`src/rtl/ps2_kbd_ctrl.sv`:
```
// ps2_kbd_ctrl: host-command sequencer in front of one ps2_port.
// Sends a 1- or 2-byte command to the keyboard, waits for the port line-ACK and
// the device response (0xFA ACK / 0xFE RESEND), retries on resend, line error or
// timeout, and reports done/error. Every other received byte goes into a
// first-word-fall-through scan-code FIFO for the CPU.
//
// Ports:
//   clk6x, resetn            48 MHz clock, async active-low reset
//   ck1us                    1 us tick (one clk6x cycle wide)
//   hcmd_i/harg_i/hcmd_two_i command byte, argument byte, argument present
//   hcmd_v_i                 start pulse (ignored while busy)
//   hcmd_busy_o/done_o/err_o status: busy level, done pulse, error pulse
//   sc_data_o/sc_empty_o     FIFO head and empty flag
//   sc_rd_i                  pop FIFO head
//   sc_ovf_o/sc_ovf_clr_i    sticky overflow flag and its clear
//   cmd_tx_o/cmd_tx_v_o      byte and TX request towards ps2_port
//   cmd_tx_deq_i             port took the byte
//   port_busy_i              port transmit in progress
//   tx_acked_i/tx_errd_i     port line-ACK / line error
//   code_rx_i/code_rx_v_i    received byte and its one-cycle valid
module ps2_kbd_ctrl #(
  parameter int unsigned FIFO_AW         = 4,
  parameter int unsigned RESP_TIMEOUT_US = 20000,
  parameter int unsigned MAX_RETRY       = 3
) (
  input  logic       clk6x,
  input  logic       resetn,
  input  logic       ck1us,
  input  logic [7:0] hcmd_i,
  input  logic [7:0] harg_i,
  input  logic       hcmd_two_i,
  input  logic       hcmd_v_i,
  output logic       hcmd_busy_o,
  output logic       hcmd_done_o,
  output logic       hcmd_err_o,
  output logic [7:0] sc_data_o,
  output logic       sc_empty_o,
  input  logic       sc_rd_i,
  output logic       sc_ovf_o,
  input  logic       sc_ovf_clr_i,
  output logic [7:0] cmd_tx_o,
  output logic       cmd_tx_v_o,
  input  logic       cmd_tx_deq_i,
  input  logic       port_busy_i,
  input  logic       tx_acked_i,
  input  logic       tx_errd_i,
  input  logic [7:0] code_rx_i,
  input  logic       code_rx_v_i
);

  localparam int unsigned DEPTH = 1 << FIFO_AW;
  localparam int unsigned PW    = FIFO_AW + 1;
  localparam int unsigned TW    = $clog2(RESP_TIMEOUT_US + 1);
  localparam int unsigned RW    = (MAX_RETRY > 0) ? $clog2(MAX_RETRY + 1) : 1;
  localparam logic [7:0]  CODE_ACK    = 8'hFA;
  localparam logic [7:0]  CODE_RESEND = 8'hFE;

  typedef enum logic [2:0] {
    ST_IDLE, ST_SEND, ST_TXWAIT, ST_RESP, ST_DONE, ST_ERR
  } state_t;

  state_t          state, state_n;
  logic            sel, sel_n;
  logic [RW-1:0]   retry, retry_n;
  logic            retry_c;
  logic [7:0]      cmd_q, arg_q;
  logic            two_q;
  logic [TW-1:0]   timer;
  logic            busy_q, done_q, err_q, tx_v_q;
  logic [7:0]      tx_byte_q;

  logic            accept_c, timeout_c, rx_ack_c, rx_resend_c;

  assign accept_c    = (state == ST_IDLE) && hcmd_v_i;
  assign timeout_c   = (timer == TW'(RESP_TIMEOUT_US));
  assign rx_ack_c    = code_rx_v_i && (code_rx_i == CODE_ACK);
  assign rx_resend_c = code_rx_v_i && (code_rx_i == CODE_RESEND);

  // Next-state, byte select and retry bookkeeping
  always_comb begin
    state_n = state;
    sel_n   = sel;
    retry_n = retry;
    retry_c = 1'b0;
    case (state)
      ST_IDLE: begin
        if (hcmd_v_i) begin
          state_n = ST_SEND;
          sel_n   = 1'b0;
          retry_n = '0;
        end
      end
      ST_SEND: begin
        if (cmd_tx_deq_i) state_n = ST_TXWAIT;
      end
      ST_TXWAIT: begin
        if (tx_acked_i)                  state_n = ST_RESP;
        else if (tx_errd_i || timeout_c) retry_c = 1'b1;
      end
      ST_RESP: begin
        if (rx_ack_c) begin
          if (!sel && two_q) begin
            sel_n   = 1'b1;
            retry_n = '0;
            state_n = ST_SEND;
          end else begin
            state_n = ST_DONE;
          end
        end else if (rx_resend_c || timeout_c) begin
          retry_c = 1'b1;
        end
      end
      ST_DONE: state_n = ST_IDLE;
      ST_ERR:  state_n = ST_IDLE;
      default: state_n = ST_IDLE;
    endcase
    // Same byte is re-sent until the retry budget is spent
    if (retry_c) begin
      if (retry < RW'(MAX_RETRY)) begin
        retry_n = retry + RW'(1);
        state_n = ST_SEND;
      end else begin
        state_n = ST_ERR;
      end
    end
  end

  // State, command latch and registered status/TX outputs
  always_ff @(posedge clk6x or negedge resetn) begin
    if (!resetn) begin
      state     <= ST_IDLE;
      sel       <= 1'b0;
      retry     <= '0;
      cmd_q     <= 8'h00;
      arg_q     <= 8'h00;
      two_q     <= 1'b0;
      busy_q    <= 1'b0;
      done_q    <= 1'b0;
      err_q     <= 1'b0;
      tx_v_q    <= 1'b0;
      tx_byte_q <= 8'h00;
    end else begin
      state  <= state_n;
      sel    <= sel_n;
      retry  <= retry_n;
      if (accept_c) begin
        cmd_q <= hcmd_i;
        arg_q <= harg_i;
        two_q <= hcmd_two_i;
      end
      busy_q    <= (state_n != ST_IDLE);
      done_q    <= (state_n == ST_DONE);
      err_q     <= (state_n == ST_ERR);
      tx_v_q    <= (state_n == ST_SEND) && !port_busy_i;
      tx_byte_q <= accept_c ? hcmd_i : (sel_n ? arg_q : cmd_q);
    end
  end

  // Phase timer: restarts on every state change, counts 1 us ticks while waiting
  always_ff @(posedge clk6x or negedge resetn) begin
    if (!resetn) begin
      timer <= '0;
    end else if (state_n != state) begin
      timer <= '0;
    end else if ((state == ST_TXWAIT || state == ST_RESP) && ck1us && !timeout_c) begin
      timer <= timer + TW'(1);
    end
  end

  assign hcmd_busy_o = busy_q;
  assign hcmd_done_o = done_q;
  assign hcmd_err_o  = err_q;
  assign cmd_tx_v_o  = tx_v_q;
  assign cmd_tx_o    = tx_byte_q;

  // Scan-code FIFO; ACK/RESEND are only swallowed while a response is awaited
  logic [7:0]    mem [DEPTH];
  logic [PW-1:0] wr_ptr, rd_ptr;
  logic          empty_c, full_c, push_req_c, push_c, pop_c, ovf_set_c;
  logic          ovf_q;

  assign empty_c    = (wr_ptr == rd_ptr);
  assign full_c     = (wr_ptr[FIFO_AW] != rd_ptr[FIFO_AW]) &&
                      (wr_ptr[FIFO_AW-1:0] == rd_ptr[FIFO_AW-1:0]);
  assign push_req_c = code_rx_v_i && !((state == ST_RESP) && (rx_ack_c || rx_resend_c));
  assign pop_c      = sc_rd_i && !empty_c;
  // A pop in the same cycle frees the slot, so a full FIFO still accepts
  assign push_c     = push_req_c && (!full_c || pop_c);
  assign ovf_set_c  = push_req_c && full_c && !pop_c;

  always_ff @(posedge clk6x) begin
    if (push_c) mem[wr_ptr[FIFO_AW-1:0]] <= code_rx_i;
  end

  always_ff @(posedge clk6x or negedge resetn) begin
    if (!resetn) begin
      wr_ptr <= '0;
      rd_ptr <= '0;
      ovf_q  <= 1'b0;
    end else begin
      if (push_c)         wr_ptr <= wr_ptr + PW'(1);
      if (pop_c)          rd_ptr <= rd_ptr + PW'(1);
      if (ovf_set_c)      ovf_q  <= 1'b1;
      else if (sc_ovf_clr_i) ovf_q <= 1'b0;
    end
  end

  assign sc_empty_o = empty_c;
  assign sc_data_o  = empty_c ? 8'h00 : mem[rd_ptr[FIFO_AW-1:0]];
  assign sc_ovf_o   = ovf_q;

endmodule
```
`config.mk`:
```
export PLATFORM = asap7
export DESIGN_NAME = ps2_kbd_ctrl
export DESIGN_NICKNAME = d
export VERILOG_FILES = /design/src/rtl/ps2_kbd_ctrl.sv
export SDC_FILE = /design/constraint.sdc
export NUM_CORES = 1
export LEC_CHECK = 0
export ABC_AREA = 0
export BUFFER_PORTS_ARGS = -buffer_cell BUFx2_ASAP7_75t_R
export CAP_MARGIN = 5
export CORE_UTILIZATION = 60
export CORNER = BC
export DETAILED_ROUTE_END_ITERATION = 10
export PLACE_DENSITY = 0.81
export RECOVER_POWER = 100
export SYNTH_ARGS = -nofsm -noshare
export SYNTH_HDL_FRONTEND = slang
export SYNTH_SLANG_ARGS = --single-unit
```
`constraint.sdc`:
```
# times in ps, capacitances in fF
create_clock -name clk6x -period 275 [get_ports clk6x]
set_input_delay 13.75 -clock clk6x [delete_from_list [all_inputs] [get_ports clk6x]]
set_output_delay 13.75 -clock clk6x [all_outputs]
set_load 2 [all_outputs]
```
==> impl_metrics.env, run 1 <==
export IMPL_status="finished, violations left"
export IMPL_violations="negative hold slack, negative setup slack"
export IMPL_drv_cap=0
export IMPL_setup_slack_ps=-3.09
export IMPL_fin_util_pct=71.1
export IMPL_worstPathMaxFanout=33
export IMPL_worst_r2r_setup_slack_ps=10
export IMPL_maxSlewHeadroom_pct=59.1
export IMPL_clock_sinks=189
export IMPL_num_vias=9714
export IMPL_ios=58
export IMPL_ys_ff_latch=189
export IMPL_overflow=0
export IMPL_yosysWarnings=1
export IMPL_grt_usage_pct=11.3
export IMPL_ant_nets=0
export IMPL_netlist_instances=1031
export IMPL_combPwrFrac_pct=47.0
export IMPL_grt_pass1_vias=8731
export IMPL_io_buffers=57
export IMPL_layout_nets=1261
export IMPL_dpl_worst_slack_ps=32.4
export IMPL_wirelength_mm=2.81
export IMPL_hold_viol=4
export IMPL_grt_max_degree=39
export IMPL_hpwlAfterDp_mm=1.68
export IMPL_layout_common_cells="BUFx2 (154), NAND2x1 (139), DFFHQNx1 (128)"
export IMPL_die_h_um=17.1
export IMPL_crit_type="flip-flop to primary output"
export IMPL_root_buffer="BUFx4"
export IMPL_p_sw_uw=2100
export IMPL_cts_buffers=17
export IMPL_cp_arrival_ps=264
export IMPL_slew_viol_final=0
export IMPL_finalHoldWorstSlack_ps=-0.376
export IMPL_clk_latency_ps=68
export IMPL_drt_pass1_iterations=4
export IMPL_die_width_um=17.1
export IMPL_seqPwrFrac_pct=37.5
export IMPL_max_freq_mhz=3600
export IMPL_htreeDepth=4
export IMPL_finalCritPeriodShare_pct=101
export IMPL_grt_first_pass_wirelength_mm=4.35
export IMPL_clk_path_buf_depth=2
export IMPL_ys_types=38
export IMPL_async_flop_share_pct=32.3
export IMPL_rsz0062_at_grt="yes"
export IMPL_rr_startpoint="rd_ptr[0]"
export IMPL_peakVddDrop_uv=13100
export IMPL_p_leak_uw=0.0911
export IMPL_worstMarginPinSlew_ps=131
export IMPL_layout_cells_most_common="BUFx2"
export IMPL_drive_above_1_share_pct=31.8
export IMPL_total_power_uw=5890
export IMPL_rr_worst_depth=10
export IMPL_synthesis_area_um2=137
export IMPL_drtIter0Drc=288
export IMPL_wl_per_cell_um=2.08
export IMPL_hold_path_class="input port to asynchronous set/reset pin"
export IMPL_ys_seq_area_share_pct=44.2
export IMPL_syn_to_final_growth_pct=16.2
export IMPL_end_kind="primary output"
export IMPL_nFillCells=1081
export IMPL_clk_pin_slew_worst_paths_ps=20
export IMPL_design_core_area_um2=224
export IMPL_start_util_pct=61.2
export IMPL_p_int_uw=3790
export IMPL_dieArea_um2=293
export IMPL_drc_errors=0
export IMPL_setup_viol=6
export IMPL_cts_tree="built"
export IMPL_swShare_pct=35.7
export IMPL_finClkSkew_ps=8.86
export IMPL_critPathLaunchType="flip-flop"
export IMPL_vias_per_cell=7.21
export IMPL_insertedDiodeCount=0
export IMPL_r2r_end="mem[3][0]"
export IMPL_rows=55
export IMPL_critPathRequiredTime_ps=261
export IMPL_ys_flop_type="DFFHQNx1"
export IMPL_avgSynthCellArea_um2=0.133
export IMPL_clock_power_share_pct=15.5
export IMPL_gp_congestion=0.567
export IMPL_power_density_nw_per_um2=37100
export IMPL_period_needed_ps=278
==> critical path: stages (launching register included) <==
cell,delay (ps)
DFFASRHQNx1,44
BUFx6f,20
BUFx10,26
NAND2x1,10
OA211x2,27
OR3x1,21
AND3x1,13
OA21x2,17
BUFx2,15
==> cell families (layout without fill, tap and decap cells) <==
kind of cell    Yosys count  after routing  synth area share [%]
compound gates          252            252                  20.0
xor+xnor                 19             19                  2.23
buf+inv                 197            344                  8.98
flops                   189            189                  44.2
other cells               1             61                0.0320
simple gates            373            373                  24.6
==> metal layers <==
metal	GRT usage, %	vias to the layer above	wire length [µm]
M5	2.30	2	57
M2	27.8	5242	1020
M6	0	0	1
M7	0	-	0
M4	2.42	69	336
M3	22.8	675	1390
M1	-	3726	-
==> cell type report <==
cell class / instances / area (µm²) / area share (%)
Clock buffer: 20 / 4.11 / 2.59
Clock inverter: 12 / 2.62 / 1.65
Inverter: 110 / 4.84 / 3.04
Multi-Input combinational cell: 644 / 64.1 / 40.3
Sequential cell: 189 / 60.4 / 38.0
Tap cell: 110 / 3.21 / 2.02
Tie cell: 61 / 2.67 / 1.68
Timing Repair Buffer: 202 / 17.0 / 10.7
==> cell usage after synthesis, types with 2 or more instances <==
| library cell | n | area share, % |
|---|---|---|
| NAND2x1 | 139 | 8.9 |
| DFFHQNx1 | 128 | 27 |
| INVx1 | 110 | 3.5 |
| AO21x1 | 90 | 5.8 |
| NOR2x1 | 87 | 5.6 |
| OA211x2 | 74 | 6.3 |
| BUFx2 | 61 | 3.2 |
| DFFASRHQNx1 | 61 | 17 |
| AND3x1 | 47 | 3.0 |
| OAI21x1 | 45 | 3.8 |
| OR3x1 | 40 | 2.6 |
| OA21x2 | 25 | 1.9 |
| AND4x1 | 16 | 1.2 |
| XNOR2x2 | 16 | 1.9 |
| AND2x2 | 12 | 0.77 |
| BUFx3 | 12 | 0.77 |
| BUFx6f | 12 | 1.3 |
| OR2x2 | 11 | 0.70 |
| OR4x1 | 7 | 0.52 |
| AND2x4 | 6 | 0.64 |
| AND3x2 | 4 | 0.30 |
| AO32x1 | 3 | 0.26 |
| XOR2x2 | 3 | 0.35 |
| AO22x1 | 2 | 0.19 |
| AO31x2 | 2 | 0.34 |
| AOI211x1 | 2 | 0.26 |
| AOI21x1 | 2 | 0.17 |
| AOI221x1 | 2 | 0.30 |
| BUFx4f | 2 | 0.17 |
| OA31x2 | 2 | 0.32 |
==> through the flow <==
stage | instance area, µm² | hold WS (ps) | std cells | TNS, ps
6_report | 159 | -0.376 | 1348 | -9.87
4_1_cts | 158 | 0.535 | 1341 | 0
3_3_place_gp | 143 | 27.5 | 1211 | 0
3_5_place_dp | 143 | 27.0 | 1211 | 0
2_1_floorplan | 140 | -3.15 | 1091 | 0
5_1_grt | 159 | 1.25 | 1348 | -69.3
==> power by group through the flow <==
stage | Sequential [µW] | Combinational [µW] | Clock [µW]
CTS | 2210 | 2680 | 911
global placement | 2240 | 2510 | 0
detailed placement | 2240 | 2530 | 0
finish | 2210 | 2770 | 914
floorplan | 2200 | 2260 | 0
global route | 2240 | 2870 | 942
==> flip-flops by register name, indices dropped and copies added, names as in the netlist <==
signal,flops
hcmd_err_o,1
sel,1
timer,15
hcmd_busy_o,1
cmd_q,8
cmd_tx_v_o,1
mem,128
sc_ovf_o,1
retry,2
state,3
cmd_tx_o,8
hcmd_done_o,1
two_q,1
wr_ptr,5
arg_q,8
rd_ptr,5
==> worst max-delay path by stage <==
stage,depth (start not counted),end,from,slack [ps]
floorplan,10,mem[13][6],rd_ptr[1],21
global placement,8,mem[3][0],wr_ptr[0],34
detailed placement,6,timer[3],timer[1],32
CTS,8,sc_data_o[0],rd_ptr[0],0.4
global route,7,sc_data_o[1],rd_ptr[0],-11
finish,8,sc_data_o[0],rd_ptr[0],-3
==> repair_timing <==
| action | 4_1_cts | 5_1_grt |
|---|---|---|
| setup endpoints to repair | 8 | 9 |
| hold buffers | 92 | 3 |
| pin swaps | 0 | 5 |
| setup buffers | 3 | 2 |
| resized for setup | 3 | 7 |
| endpoints found under the hold margin | 180 | 4 |
| gates cloned | 3 | 3 |
Power figures use the tool's default switching activity.
==> run 2: changes to the inputs <==
- CAP_MARGIN: 5 -> 10
- CORE_ASPECT_RATIO: default -> 1.1
==> run 2 against run 1 <==
  * The run still ends with negative hold slack, negative setup slack unresolved
  * Fmax is 0.65% higher
  * Utilization is 0.76 points lower
  * Critical endpoint is now sc_data_o[2]
  * Sequential share of layout area is 0.21 points higher
  * Combinational power hardly changed
  * Clock skew is 4.5 ps lower
  * Wire length is 1.1% lower
  * First-iteration DRC count is 25% lower
  * Cell count hardly changed
  * Clock power is 0.4% lower
==> impl_metrics.env, run 2 (synthesis gave the netlist of run 1 again) <==
export IMPL_period_needed_ps=276
export IMPL_combPwrFrac_pct=47.1
export IMPL_maxSlewHeadroom_pct=35.4
export IMPL_place_inst=1218
export IMPL_setup_tns_final_ps=-4.07
export IMPL_placed_area_um2=144
export IMPL_clk_latency_ps=64
export IMPL_clk_path_buf_depth=2
export IMPL_largest_register_ffs=128
export IMPL_finClkSkew_ps=4.38
export IMPL_worstPathMaxFanout=16
export IMPL_cp_arrival_ps=263
export IMPL_nFillCells=1110
export IMPL_max_freq_mhz=3620
export IMPL_wirelength_mm=2.78
export IMPL_critPathLaunchType="flip-flop"
export IMPL_syn_to_final_growth_pct=15.6
export IMPL_end_kind="primary output"
export IMPL_grt_first_pass_wirelength_mm=4.32
export IMPL_path_cells="BUFx6f > BUFx8 > NAND2x1 > OA211x2 > OR3x1 > AND3x1 > OA21x2 > BUFx2"
export IMPL_grt_max_degree=62
export IMPL_layout_nets=1256
export IMPL_gp_congestion=0.549
export IMPL_p_int_uw=3830
export IMPL_ios=58
export IMPL_slowest_delay_ps=43
export IMPL_post_route_cell_area_um2=158
export IMPL_overflow=0
export IMPL_grt_usage_pct=11.5
export IMPL_violations="negative hold slack, negative setup slack"
export IMPL_vias_per_cell=7.11
export IMPL_swShare_pct=34.9
export IMPL_clock_power_share_pct=15.5
export IMPL_worstMarginPinSlew_ps=207
export IMPL_drc_errors=0
export IMPL_setup_slack_ps=-1.29
export IMPL_hpwlAfterDp_mm=1.58
export IMPL_wl_per_cell_um=2.06
export IMPL_cts_buffers=17
export IMPL_peakVddDrop_uv=11200
export IMPL_clk_pin_slew_worst_paths_ps=15
export IMPL_crit_type="flip-flop to primary output"
export IMPL_grt_pass1_vias=8666
export IMPL_status="finished, violations left"
export IMPL_insertedDiodeCount=0
export IMPL_hold_path_class="input port to asynchronous set/reset pin"
export IMPL_drive_above_1_share_pct=31.5
export IMPL_drt_pass1_iterations=4
export IMPL_seqPwrFrac_pct=37.5
export IMPL_layout_cells_most_common="BUFx2"
export IMPL_num_vias=9590
export IMPL_die_h_um=17.8
export IMPL_drtIter0Drc=215
export IMPL_p_leak_uw=0.0906
export IMPL_die_width_um=16.4
export IMPL_finalNonFillerCells=1349
export IMPL_slowest_stage="DFFASRHQNx1"
export IMPL_hold_viol=2
export IMPL_setup_viol=7
export IMPL_p_sw_uw=2060
export IMPL_dieArea_um2=293
export IMPL_rsz0062_at_grt="yes"
export IMPL_io_buffers=57
export IMPL_design_core_area_um2=225
export IMPL_root_buffer="BUFx4"
export IMPL_slew_viol_final=0
export IMPL_critPathRequiredTime_ps=261
export IMPL_power_density_nw_per_um2=37200
export IMPL_clock_sinks=189
export IMPL_drv_cap=0
export IMPL_dpl_worst_slack_ps=34.1
export IMPL_start_util_pct=60.9
export IMPL_finalCritPeriodShare_pct=100
export IMPL_cts_tree="built"
export IMPL_total_power_uw=5890
export IMPL_finalHoldWorstSlack_ps=-1.17
export IMPL_htreeDepth=4
export IMPL_ant_nets=0
export IMPL_layout_common_cells="BUFx2 (160), NAND2x1 (139), DFFHQNx1 (128)"
export IMPL_rows=58
## run 2: cell types whose count changed in the layout (fill, tap and decap cells not counted), sizes merged
cell / before / now
BUF: 222 / 219
CKINVDC: 6 / 3
INV: 116 / 117
## run 2: what timing repair did
action                     4_1_cts  5_1_grt
setup buffers                    4        1
setup endpoints to repair        8        8
gates resized for setup         10       12
hold buffers                    87        0
gates cloned                     5        3
hold endpoints to repair       217        0
pin swaps                        7        7
## run 2: final cells by class
class	instances	area (µm²)	area share, %
Multi-Input combinational cell	644	64.1	40.5
Sequential cell	189	60.4	38.2
Timing Repair Buffer	197	16.6	10.5
Inverter	110	4.86	3.07
Clock buffer	22	4.62	2.92
Tap cell	116	3.38	2.14
Tie cell	61	2.67	1.69
Clock inverter	10	1.55	0.977
## run 2: path summary, 6_finish.rpt
| path | start | endpoint | slack [ps] | cells past startpoint |
|---|---|---|---|---|
| worst max-delay path | rd_ptr[0] | sc_data_o[2] | -1 | 8 |
| worst min-delay path | resetn | timer[2] | -1 | 2 |
| worst max register to register | rd_ptr[1] | wr_ptr[4] | -1 | 9 |
| worst min register to register | mem[3][1] | mem[3][1] | 35 | 1 |
| max in group asynchronous | resetn | arg_q[1] | 229 | 2 |
| min in group clk6x | code_rx_i[2] | mem[11][2] | 2 | 5 |
## run 2: worst max-delay path: cells and delay by family (launching register included)
kind                   cells  cell delay (ps)
AO/OA/AOI/OAI              2               44
AND/OR/NAND/NOR            3               42
flip-flops                 1               43
buffers and inverters      3               64
## run 2: metrics by stage
| step | util [%] | hold slack (ps) |
|---|---|---|
| after floorplan | - | -3.15 |
| after global placement | 63.8 | 27.9 |
| after detailed placement | 63.8 | 28.0 |
| after CTS | 70.1 | 1.10 |
| after global routing | 70.3 | 0.478 |
| final | 70.3 | -1.17 |
## run 2: power by group through the flow
stage / Sequential (µW) / Combinational, µW / Clock [µW]
detailed placement: 2240 / 2530 / 0
global route: 2230 / 2880 / 942
CTS: 2200 / 2710 / 911
global placement: 2230 / 2500 / 0
floorplan: 2200 / 2260 / 0
finish: 2210 / 2770 / 910
## run 2: per-layer routing
| metal | wire length, µm | vias to the layer above | share of wire, % | global-route usage, % |
|---|---|---|---|---|
| M4 | 364 | 69 | 13 | 3.09 |
| M3 | 1400 | 625 | 51 | 23.8 |
| M5 | 59 | 0 | 2.1 | 2.34 |
| M6 | 0 | 0 | 0 | 0 |
| M2 | 950 | 5180 | 34 | 27.0 |
| M7 | 0 | - | 0 | 0 |
| M1 | - | 3716 | - | - |
==> run 3: changes to the inputs <==
==> constraint.sdc (replaced) <==
# times in ps, capacitances in fF
create_clock -name clk6x -period 275 [get_ports clk6x]
set_input_delay 55 -clock clk6x [delete_from_list [all_inputs] [get_ports clk6x]]
set_output_delay 55 -clock clk6x [all_outputs]
set_load 2 [all_outputs]
==> run 3 against run 2 <==
  * The run ends with negative setup slack unresolved
  * Fmax decreased by 13%
  * Hold slack improved by 5.2 ps
  * Non-clock buffer count decreased by 47
  * Sequential cell count unchanged
  * Critical endpoint is now sc_data_o[6]
  * Largest cell class unchanged
  * Largest power group unchanged
==> impl_metrics.env, run 3 (synthesis gave the netlist of run 1 again) <==
export IMPL_status="finished, violations left"
export IMPL_violations="negative setup slack"
export IMPL_clk_path_buf_depth=2
export IMPL_end_kind="primary output"
export IMPL_worstPathMaxFanout=25
export IMPL_max_freq_mhz=3140
export IMPL_slowest_stage="DFFASRHQNx1"
export IMPL_rsz0062_at_grt="yes"
export IMPL_overflow=0
export IMPL_cts_buffers=17
export IMPL_grt_first_pass_wirelength_mm=4.06
export IMPL_slowest_delay_ps=47
export IMPL_finalHoldWorstSlack_ps=4.01
export IMPL_drive_above_1_share_pct=30.5
export IMPL_placed_area_um2=145
export IMPL_syn_to_final_growth_pct=15.7
export IMPL_grt_usage_pct=10.7
export IMPL_min_delay_start="harg_i[1]"
export IMPL_insertedDiodeCount=0
export IMPL_htreeDepth=4
export IMPL_wirelength_mm=2.73
export IMPL_period_needed_ps=319
export IMPL_hold_viol=0
export IMPL_rr_worst_depth=12
export IMPL_rows=58
export IMPL_cp_depth=8
export IMPL_peakVddDrop_uv=11700
export IMPL_finalCritPeriodShare_pct=116
export IMPL_cp_arrival_ps=264
export IMPL_critPathBufInv=3
export IMPL_worstHoldPathCells=2
export IMPL_ant_nets=0
export IMPL_setup_viol=102
export IMPL_wl_per_cell_um=2.09
export IMPL_drt_pass1_iterations=4
export IMPL_r2r_end="mem[6][7]"
export IMPL_worstMarginPinSlew_ps=197
export IMPL_layout_nets=1210
export IMPL_worstHoldEndpoint="arg_q[1]"
export IMPL_power_density_nw_per_um2=37300
export IMPL_dieArea_um2=293
export IMPL_layout_cells_most_common="DFFHQNx1"
export IMPL_root_buffer="BUFx4"
export IMPL_maxSlewHeadroom_pct=38.3
export IMPL_path_cells="BUFx6f > BUFx12f > NAND2x1 > OA211x2 > OR3x1 > AND3x1 > OA21x2 > BUFx3"
export IMPL_slew_viol_final=0
export IMPL_cts_tree="built"
export IMPL_io_buffers=57
export IMPL_worst_r2r_setup_slack_ps=-11
export IMPL_design_core_area_um2=225
export IMPL_rr_startpoint="rd_ptr[0]"
export IMPL_die_h_um=17.8
export IMPL_p_leak_uw=0.0932
export IMPL_hold_path_class="input port to flip-flop"
export IMPL_layout_common_cells="DFFHQNx1 (128), NAND2x1 (126), INVx1 (110)"
export IMPL_ios=58
export IMPL_vias_per_cell=7.15
export IMPL_post_route_cell_area_um2=158
export IMPL_critPathRequiredTime_ps=220
export IMPL_critPathLaunchType="flip-flop"
export IMPL_clock_sinks=189
export IMPL_num_vias=9321
export IMPL_drtIter0Drc=303
export IMPL_setup_slack_ps=-43.9
export IMPL_total_power_uw=5900
export IMPL_crit_type="flip-flop to primary output"
export IMPL_start_util_pct=60.9
export IMPL_finClkSkew_ps=4.47
export IMPL_grt_pass1_vias=8429
export IMPL_grt_max_degree=58
export IMPL_drc_errors=0
export IMPL_cp_top_family="buffers and inverters"
export IMPL_clk_latency_ps=63
export IMPL_clk_pin_slew_worst_paths_ps=15
export IMPL_setup_tns_final_ps=-792
export IMPL_gp_congestion=0.558
export IMPL_hpwlAfterDp_mm=1.71
export IMPL_die_width_um=16.4
export IMPL_drv_cap=0
export IMPL_largest_register_ffs=128
run 3: cell types whose count changed in the layout (fill, tap and decap cells not counted), sizes merged:
| cell | change |
|---|---|
| CKINVDC | +3 |
| BUF | -50 |
| NAND2 | +1 |
run 3: worst max path at each step:
stage	start	end	slack, ps
floorplan	code_rx_i[6]	mem[13][6]	4
global placement	code_rx_i[7]	timer[6]	16
detailed placement	code_rx_i[7]	timer[6]	15
CTS	rd_ptr[0]	sc_data_o[0]	-40
global route	rd_ptr[0]	sc_data_o[4]	-51
finish	rd_ptr[0]	sc_data_o[6]	-44
run 3: worst reg2reg max path, stage by stage (launching register included):
cell         delay (ps)
DFFASRHQNx1          47
BUFx3                19
BUFx6f               12
XNOR2x2              19
AND4x1               36
BUFx3                21
AOI221x1             23
BUFx3                23
BUFx6f               15
AND3x1               13
BUFx4f               19
NOR2x1               18
AO21x1               13
run 3: repair_timing:
action | 4_1_cts | 5_1_grt
setup buffers | 10 | 6
endpoints found under the hold margin | 4 | 5
pin swaps | 9 | 10
hold buffers | 2 | 5
resized for setup | 34 | 76
endpoints found under the setup margin | 9 | 103
gates cloned | 3 | 11
run 3: metrics by stage:
step           util [%]  std cells  worst slack, ps
4_1_cts            68.7       1283            -40.1
6_report           70.4       1303            -43.9
3_5_place_dp       64.6       1236             14.7
5_1_grt            70.4       1303            -50.8
3_3_place_gp       64.6       1236             15.7
2_1_floorplan         -       1091             4.42
run 3: area by class of cell:
| cell class | instances | area, µm² |
|---|---|---|
| clock buffers | 19 | 3.88 |
| clock inverters | 13 | 2.58 |
| fillers | 1100 | 66.6 |
| inverters | 110 | 4.81 |
| multi-input cells | 645 | 65.5 |
| flip-flops and latches | 189 | 60.4 |
| well taps | 116 | 3.38 |
| tie cells | 61 | 2.67 |
| repair buffers | 150 | 15.1 |
run 3: power breakdown:
group,switching [µW],internal (µW),total [µW]
logic,1290,1530,2820
registers,364,1850,2210
clock network,438,435,873
total,2090,3810,5900
run 3: metal layers:
layer  wire (µm)  track usage, %  up-vias
M7             0               0        -
M2           939            25.1     5034
M1             -               -     3626
M6             0               0        0
M5            57            2.26        0
M4           339            2.66       63
M3          1390            22.4      598
